### src/rtl/pipe_ctrl_pkg.sv
// Shared types and constants for the pipeline sequencer.
// Front-end state encodings, the flush NOP and a counter width helper.
package pipe_ctrl_pkg;

    typedef enum logic [1:0] {
        ST_RUN   = 2'd0,
        ST_FLUSH = 2'd1,
        ST_STALL = 2'd2,
        ST_HALT  = 2'd3
    } pipe_state_e;

    // Instruction loaded into if_id/id_ex while a stage is flushed (addi x0,x0,0).
    localparam logic [31:0] NOP_INSN = 32'h0000_0013;

    function automatic int unsigned cnt_width(input int unsigned max_val);
        return (max_val < 2) ? 1 : $clog2(max_val + 1);
    endfunction

endpackage

### src/rtl/pipe_cnt.sv
// Loadable down-counter that stops at zero.
// Used to time the multi-cycle flush that follows a taken jump.
module pipe_cnt #(
    parameter int unsigned WIDTH = 2
) (
    input  logic             clk,
    input  logic             rst,
    input  logic             load_i,
    input  logic [WIDTH-1:0] load_val_i,
    input  logic             dec_i,
    output logic [WIDTH-1:0] cnt_o
);

    logic [WIDTH-1:0] cnt_q;
    logic [WIDTH-1:0] cnt_d;

    always_comb begin
        cnt_d = cnt_q;
        if (load_i) begin
            cnt_d = load_val_i;
        end else if (dec_i && (cnt_q != '0)) begin
            cnt_d = cnt_q - WIDTH'(1);
        end
    end

    always_ff @(posedge clk) begin
        if (rst) begin
            cnt_q <= '0;
        end else begin
            cnt_q <= cnt_d;
        end
    end

    assign cnt_o = cnt_q;

endmodule

### src/rtl/pipe_ctrl.sv
// Pipeline sequencer: arbitrates ex/memory/debug requests into PC redirect,
// per-stage hold and flush for pc_reg, if_id and id_ex.
module pipe_ctrl
    import pipe_ctrl_pkg::*;
#(
    parameter int unsigned FLUSH_CYCLES  = 2,
    parameter int unsigned STALL_TIMEOUT = 64
) (
    input  logic        clk,
    input  logic        rst,
    input  logic        jump_en_i,
    input  logic [31:0] jump_addr_i,
    input  logic        hold_flag_ex_i,
    input  logic        hold_req_mem_i,
    input  logic        hold_req_ext_i,
    output logic        jump_en_o,
    output logic [31:0] jump_addr_o,
    output logic        hold_pc_o,
    output logic        hold_if_id_o,
    output logic        hold_id_ex_o,
    output logic        flush_if_id_o,
    output logic        flush_id_ex_o,
    output logic        halted_o,
    output logic        stall_timeout_o
);

    localparam int unsigned FW = cnt_width(FLUSH_CYCLES);
    localparam int unsigned SW = cnt_width(STALL_TIMEOUT);

    pipe_state_e   state_q, state_d;
    logic [SW-1:0] stall_cnt_q, stall_cnt_d;
    logic          pend_vld_q, pend_vld_d;
    logic [31:0]   pend_addr_q, pend_addr_d;

    logic [FW-1:0] fl_cnt;
    logic          fl_load;
    logic          fl_dec;

    logic          any_hold;
    logic          hold;
    logic          flush;
    logic          issue;
    logic [31:0]   issue_addr;
    logic          timeout;

    assign any_hold = hold_flag_ex_i | hold_req_mem_i;

    pipe_cnt #(
        .WIDTH (FW)
    ) u_flush_cnt (
        .clk        (clk),
        .rst        (rst),
        .load_i     (fl_load),
        .load_val_i (FW'(FLUSH_CYCLES - 1)),
        .dec_i      (fl_dec),
        .cnt_o      (fl_cnt)
    );

    always_comb begin
        state_d     = state_q;
        stall_cnt_d = stall_cnt_q;
        pend_vld_d  = pend_vld_q;
        pend_addr_d = pend_addr_q;
        hold        = 1'b0;
        flush       = 1'b0;
        issue       = 1'b0;
        issue_addr  = '0;
        timeout     = 1'b0;
        fl_load     = 1'b0;
        fl_dec      = 1'b0;

        case (state_q)
            // RUN and STALL share arbitration; stall_cnt_q is zero in RUN.
            ST_RUN, ST_STALL: begin
                if (hold_req_ext_i) begin
                    hold        = 1'b1;
                    state_d     = ST_HALT;
                    stall_cnt_d = '0;
                    if (jump_en_i) begin
                        pend_vld_d  = 1'b1;
                        pend_addr_d = jump_addr_i;
                    end
                end else if (jump_en_i && !((state_q == ST_STALL) && hold_flag_ex_i)) begin
                    issue       = 1'b1;
                    issue_addr  = jump_addr_i;
                    stall_cnt_d = '0;
                end else if (any_hold) begin
                    hold        = 1'b1;
                    state_d     = ST_STALL;
                    timeout     = (stall_cnt_q == SW'(STALL_TIMEOUT - 1));
                    stall_cnt_d = (stall_cnt_q == SW'(STALL_TIMEOUT)) ? stall_cnt_q
                                                                      : stall_cnt_q + SW'(1);
                end else begin
                    state_d     = ST_RUN;
                    stall_cnt_d = '0;
                end
            end

            ST_FLUSH: begin
                flush  = 1'b1;
                fl_dec = 1'b1;
                if (fl_cnt <= FW'(1)) begin
                    state_d = hold_req_ext_i ? ST_HALT : ST_RUN;
                end
            end

            ST_HALT: begin
                hold = 1'b1;
                if (hold_req_ext_i) begin
                    if (jump_en_i && !pend_vld_q) begin
                        pend_vld_d  = 1'b1;
                        pend_addr_d = jump_addr_i;
                    end
                end else if (pend_vld_q) begin
                    hold        = 1'b0;
                    issue       = 1'b1;
                    issue_addr  = pend_addr_q;
                    pend_vld_d  = 1'b0;
                    pend_addr_d = '0;
                end else begin
                    state_d = ST_RUN;
                end
            end

            default: begin
                state_d = ST_RUN;
            end
        endcase

        if (issue) begin
            flush = 1'b1;
            if (FLUSH_CYCLES > 1) begin
                state_d = ST_FLUSH;
                fl_load = 1'b1;
            end else begin
                state_d = ST_RUN;
            end
        end
    end

    always_ff @(posedge clk) begin
        if (rst) begin
            state_q     <= ST_RUN;
            stall_cnt_q <= '0;
            pend_vld_q  <= 1'b0;
            pend_addr_q <= '0;
        end else begin
            state_q     <= state_d;
            stall_cnt_q <= stall_cnt_d;
            pend_vld_q  <= pend_vld_d;
            pend_addr_q <= pend_addr_d;
        end
    end

    assign jump_en_o       = ~rst & issue;
    assign jump_addr_o     = (~rst & issue) ? issue_addr : '0;
    assign hold_pc_o       = ~rst & hold;
    assign hold_if_id_o    = ~rst & hold;
    assign hold_id_ex_o    = ~rst & hold;
    assign flush_if_id_o   = ~rst & flush;
    assign flush_id_ex_o   = ~rst & flush;
    assign halted_o        = ~rst & (state_q == ST_HALT);
    assign stall_timeout_o = ~rst & timeout;

    a_if_id_excl: assert property (@(posedge clk) !(hold_if_id_o && flush_if_id_o));
    a_id_ex_excl: assert property (@(posedge clk) !(hold_id_ex_o && flush_id_ex_o));
    a_jump_flush: assert property (@(posedge clk) jump_en_o |-> (flush_if_id_o && flush_id_ex_o));

endmodule

### config.mk
export PLATFORM = ihp-sg13g2
export DESIGN_NAME = pipe_ctrl
export DESIGN_NICKNAME = d
export VERILOG_FILES = /design/src/rtl/pipe_ctrl_pkg.sv /design/src/rtl/pipe_cnt.sv /design/src/rtl/pipe_ctrl.sv
export SDC_FILE = /design/constraint.sdc
export NUM_CORES = 1
export LEC_CHECK = 0
export ABC_AREA = 0
export BUFFER_PORTS_ARGS = -buffer_cell sg13g2_buf_2
export CAP_MARGIN = 5
export CORE_MARGIN = 30
export CORE_UTILIZATION = 48
export CTS_CLUSTER_SIZE = 6
export DETAILED_ROUTE_END_ITERATION = 10
export PLACE_DENSITY = 0.78
export SLEW_MARGIN = 20
export SYNTH_ARGS = -nofsm -noshare
export SYNTH_HDL_FRONTEND = slang
export SYNTH_SLANG_ARGS = --single-unit
### constraint.sdc
create_clock -name clk -period 1.2 [get_ports clk]
set_clock_uncertainty 0.2 [all_clocks]
set_input_delay 0.06 -clock clk [delete_from_list [all_inputs] [get_ports clk]]
set_output_delay 0.06 -clock clk [all_outputs]
set_load 0.005 [all_outputs]
Word-level counts from Yosys, hierarchy flattened
Index checks and enable logic that the tools add are counted.
- register bits: 44
- input port bits: 38
- output and inout bits: 40
- word-level logic and storage cells: 103
- $add $sub $neg: 2
- order comparisons: 1
- equality and inequality tests: 18
- multiplexer cells: 50
- bitwise operators: 7
- reduce and logical (&&, ||, !) cells: 18
- operators by type and width (cell ; number):
    $mux W32 ; 10
    $pmux W32 S2 ; 2
    $mux W7 ; 4
    $mux W1 ; 23
    $ne A3 B3 Y1 const B ; 6
    $mux W2 ; 7
    $reduce_and A4 Y1 ; 3
    $ne A2 B2 Y1 const B ; 5
    $ne A4 B4 Y1 const B ; 2
    $add A7 B1 Y7 const B ; 1
    $eq A7 B6 Y1 const B ; 1
    $eq A7 B7 Y1 const B ; 1
    $pmux W1 S2 ; 3
    $pmux W2 S3 ; 1
    $reduce_bool A2 Y1 ; 3
    $reduce_or A2 Y1 ; 3
    $and A1 B1 Y1 ; 5
    $reduce_and A5 Y1 ; 1
    $eq A2 B2 Y1 const B ; 2
    $logic_and A1 B1 Y1 ; 4
    $eq A2 B1 Y1 const B ; 1
    $le A2 B1 Y1 const B ; 1
    $logic_not A1 Y1 ; 2
    $logic_not A2 Y1 ; 1
    other kinds (4) ; 4

Logic depth before layout (Yosys ltp)
- depth in word-level cells: 9
- mapped depth: 7
- depth with buffers taken out: 5

Cells and area by module
Synthesis repeated with hierarchy kept, for this count alone.
- cells, all modules: 338
- area, all modules: 4748.8 um2
- modules (own cells, without submodules) (module ; times used ; cells each ; area an instance (um2) ; sequential area each (um2)):
    pipe_ctrl ; 1 ; 326 ; 4560.1 ; 2057.5
    pipe_cnt ; 1 ; 12 ; 188.7 ; 98.0

Worst setup path after synthesis
No wires, ideal clock.
- path kind: register to register
- start: register stall_cnt_q[0]
- end: register stall_cnt_q[3]
- library setup time: 129 ps
- arrival time: 848 ps
- data required time: 871 ps
- path slack: 23 ps
- cell stages (with the launch flop): 7
- path buffers: 1
- period minus slack after synthesis: 1177 ps
- cells stage by stage: dfrbpq_1 > or4_1 > nor4_2 > a21o_1 > buf_8 > or4_1 > a21oi_2
- cells in the longest elaborated chain, start to end: 5
- elaborated cells on any way between the ends: 8
- classes of those cells: add/sub (1); eq/ne (2); mux (4); reduce/logical (1)
- RTL lines (item ; line ; text):
    start: declaration ; pipe_ctrl.sv:31 ; logic [SW-1:0] stall_cnt_q, stall_cnt_d;
    start signal: assignment ; pipe_ctrl.sv:149 ; stall_cnt_q <= stall_cnt_d;
    $add A7 B1 Y7 ; pipe_ctrl.sv:92 ; : stall_cnt_q + SW'(1);
    $mux W7 ; pipe_ctrl.sv:91 ; stall_cnt_d = (stall_cnt_q == SW'(STALL_TIMEOUT)) ? stall_cnt_q
    $mux W7 ; pipe_ctrl.sv:87 ; end else if (any_hold) begin
    $mux W7 ; pipe_ctrl.sv:83 ; end else if (jump_en_i && !((state_q == ST_STALL) && hold_flag_ex_i)) begin
    $mux W7 ; pipe_ctrl.sv:75 ; if (hold_req_ext_i) begin
Parallel ways exist; a longest one is shown, timed or not. The select of a mux whose other input is x is not followed.
A chain may end at the register's enable or synchronous reset.

Worst setup path after layout
- start: register state_q[0]
- end: output port jump_addr_o[18]
- cells in the longest elaborated chain, start to end: 9
- elaborated cells on any way between the ends: 15
- classes of those cells: eq/ne (2); mux (7); bitwise (1); reduce/logical (5)
- RTL lines (item ; line ; text):
    start: declaration ; pipe_ctrl.sv:30 ; pipe_state_e state_q, state_d;
    start signal: assignment ; pipe_ctrl.sv:148 ; state_q <= state_d;
    $eq A2 B2 Y1 ; pipe_ctrl.sv:72, pipe_ctrl.sv:83 ;
    $logic_and A1 B1 Y1 ; pipe_ctrl.sv:83 ;
    $logic_not A1 Y1 ; pipe_ctrl.sv:83 ;
    $logic_and A1 B1 Y1 ; pipe_ctrl.sv:83 ;
    $mux W1 ; pipe_ctrl.sv:83 ;
    $mux W1 ; pipe_ctrl.sv:75 ;
    $pmux W1 S2 ; pipe_ctrl.sv:72 ; case (state_q)
    $and A1 B1 Y1 ; pipe_ctrl.sv:156 ; assign jump_addr_o = (~rst & issue) ? issue_addr : '0;
    $mux W32 * ; pipe_ctrl.sv:156 ;
    end: declaration ; pipe_ctrl.sv:17 ; output logic [31:0] jump_addr_o,
Every way passes the cells marked *; elsewhere a longest branch is shown, timed or not.

==> metrics.md <==
| Metric | Value |
|---|---|
| Status | complete, but fails checks |
| Failing checks | setup timing |
| Total net switching power | 615 uW |
| Required time of the worst setup path | about 0.94 ns |
| Leak | 181 nW |
| Max Fclk | about 690 MHz |
| Via count | 2,907 |
| Top-Level Pins | slightly below 80 |
| Die area | about 25,000 um^2 |
| Largest area contributor in the netlist | dfrbpq_1 |
| Startpoint Class | flip-flop |
| Number of endpoints failing setup at the final stage | between 50 and 60 |
| TritonRoute pass-1 iters | 4 |
| Number of well taps | 0 |
| RSZ-0062 raised after global routing | true |
| Core Area | ~9100 um^2 |
| Hold endpoint | state_q[0] |
| Global-route wire length before repair | a little under 20 mm |
| Hold slack | approximately 0.014 ns |
| Area Overhead vs Synth | 63.5% |
| Pin count of the biggest net entering global routing | 9 |
| Gr usage total | under 10% |
| Switching Share | about a fifth |
| Largest cells by area after synthesis | dfrbpq_1 48%, a22oi_1 16%, nor2_1 12% |
| Mean post-synth cell area | roughly 16 um^2 |
| Min-Delay Path Class | input pin to flip-flop |
| Initial antenna violation count | 0 |
| Critical path fanouts, max | 7 |
| Least-Margin Pin Slew | between 0.15 and 0.2 ns |
| Clock group share of total power | between 10% and 20% |
| Comb power frac | between 15 and 20% |
| Initial Util | between 40 and 50% |
| Total gr overflow | 0 |
| Top-count cell post-synth | nor2_1 |
| Design area | between 7000 and 8000 um^2 |
| Maxcap violations | 0 |
| Reg2reg end | stall_cnt_q[5] |
| Dpl hpwl | 8.74 mm |
| Sequential share of power | a little over three fifths |
| CTS root buf | buf_4 |
| Die width | ~160 um |
| Final WL | between 10 and 15 mm |
| Synth Instances | around 290 |
| IO Port Bufs | between 70 and 80 |
| Vias per inst | 5.52 |
| Clock sinks | 44 |
| PD cells | approximately 450 nW/um^2 |
| Flops & latches, synth | between 40 and 50 |
| Fin worst setup slack | -0.245 ns |
| Critical path class | flip-flop to output port |
| Area after DPL | 5870 um^2 |
| Reg2reg path depth | 7 |
| Clk slew on worst S/H paths | roughly 0.050 ns |
| Nets | between 500 and 600 |
| Worst setup path start | state_q[0] |
| Detailed-route wire length per cell | approximately 24 um |
| Initial DRC Count | approximately 210 |
| Synth Warn # | 1 |
| H-tree lvl count | 3 |
| Layout cell share with drive strength beyond 1 | between 30% and 40% |
| Area share of the largest cell type after synthesis | about 48% |
| TritonCTS clock tree | done |
| Post-Syn Area | between 4000 and 5000 um^2 |
| ANT cells | 0 |
| Int Power | approximately 2.7 mW |
| Post-route DRC | 0 |
| Count of pins over their slew limit | 0 |
| Post-synth top flop | dfrbpq_1 |
| Tmin final | about 1.4 ns |
| Filler cell count | 350 |
| Sum Neg Setup Slack | -7.23 ns |
| Reg-to-reg slack, setup | -0.17 ns |
| Rel. slew slack | between 90 and 100% |
| Worst Path Arrival | about 1.2 ns |
| Max-fanout violation count | 0 |
| Global placer's final weighted congestion | around 0.55 |
| Hold Fails Final Rpt | 0 |
| Detail Route Antenna Nets | 0 |
| Seq/Total Area, Yosys | a little under half |
| Vias in the first global route | 2,919 |
| Max Root-Sink Buffers | 2 |
| Worst setup EP type | output port |
| CTS buffer count | 9 |
| Peak VDD IR | 8000 uV |
| Hold path depth | 5 |
| Worst-skew pair later-pin latency | 0.23 ns |
| Tcrit/Tclk final | 120% |
| FF-to-FF Start | stall_cnt_q[2] |
| Site Rows | 25 |
| Post-synth top cells | 75 x nor2_1, 65 x a22oi_1, 44 x dfrbpq_1, 12 x buf_1 |
| Post-synth cell types | 30 |
| Hold path start | hold_req_ext_i |
| Die Y | between 150 and 200 um |
## metrics by stage
stage               cells  power, mW  setup WS (ns)  util, %
finish                527       3.30         -0.245     81.1
global placement      442       2.46        -0.0163     64.4
CTS                   524       3.24         -0.217     78.4
detailed placement    442       2.47        -0.0886     64.4
floorplan             331       2.30         0.0232        -
global route          527       3.41         -0.290     81.1
## power groups by stage
stage                     Clock, mW  Sequential [mW]  Combinational (mW)
final                         0.622             2.08               0.594
after global routing          0.695             2.08               0.638
after CTS                     0.643             2.08               0.524
after detailed placement          0             2.10               0.368
after global placement            0             2.10               0.360
after floorplan                   0             2.10               0.207
## state kept, by name, indices dropped and copies added, names as in the netlist
name / count
pend_addr_q: 32
stall_cnt_q: 7
state_q: 2
u_flush_cnt.cnt_o: 2
pend_vld_q: 1
## repair_timing
item                                    in CTS  in global routing
endpoints found under the setup margin      77                 83
pin swaps                                   47                 48
gates resized for setup                     41                 37
hold endpoints to repair                    41                  0
setup buffers                               35                 10
hold buffers                                37                  0
## layout by cell type (no fill, tap or decap), types with 2 or more instances in the layout
cell and instances:
dlygate4sd3_1 36, tiehi 44, buf_4 12, a22oi_1 65, buf_2 95, mux2_1 3
a21oi_1 9, buf_1 44, nor4_1 2, nand2_1 4, a221oi_1 2, a21oi_2 7
or4_1 5, nor2_1 67, inv_1 10, nand2b_1 2, and3_1 2, dfrbpq_2 5
nor3_2 2, nor2b_1 3, buf_16 2, nand2_2 3, buf_8 31, dfrbpq_1 39
nor2_2 11, o21ai_1 8
## how the worst max path moves through the flow
stage                 endpoint  slack (ns)  cells past startpoint
2_1_floorplan   stall_cnt_q[3]        0.02                      6
3_3_place_gp    stall_cnt_q[6]       -0.02                      6
3_5_place_dp    stall_cnt_q[6]       -0.09                      6
4_1_cts        stall_timeout_o       -0.22                      6
5_1_grt        stall_timeout_o       -0.29                      6
6_report       jump_addr_o[18]       -0.24                      7
## cells by family (layout without fill, tap and decap cells)
family	count (synthesis)	count (layout)	share of synthesized area (%)
flops	44	44	47.7
buf+inv	35	231	7.99
mux	3	3	1.20
simple gates	113	113	21.0
compound gates	92	92	21.9
other cells	1	44	0.161
## layout make-up
type,count,area [um^2],area share [%]
flip-flops and latches,44,2160,29.3
inverters,6,32.7,0.442
repair buffers,212,2650,35.8
clock inverters,4,21.8,0.295
multi-input cells,208,2070,28.1
tie cells,44,319,4.32
clock buffers,9,131,1.77
## routing by layer
| metal | routed length, um | GRT usage, % | up-vias |
|---|---|---|---|
| Metal1 | - | - | 1502 |
| Metal2 | 7250 | 18.9 | 1314 |
| Metal3 | 5080 | 10.1 | 91 |
| Metal4 | 482 | 0 | 0 |
| Metal5 | 0 | 0 | - |
## critical path, stage by stage (launching register included)
cell and delay, ns:
dfrbpq_2 0.20, nor2_2 0.08, and3_2 0.20, buf_8 0.11, buf_8 0.07, a22oi_1 0.07
nor2_1 0.11, buf_2 0.11
(Power assumes the default switching activity.)
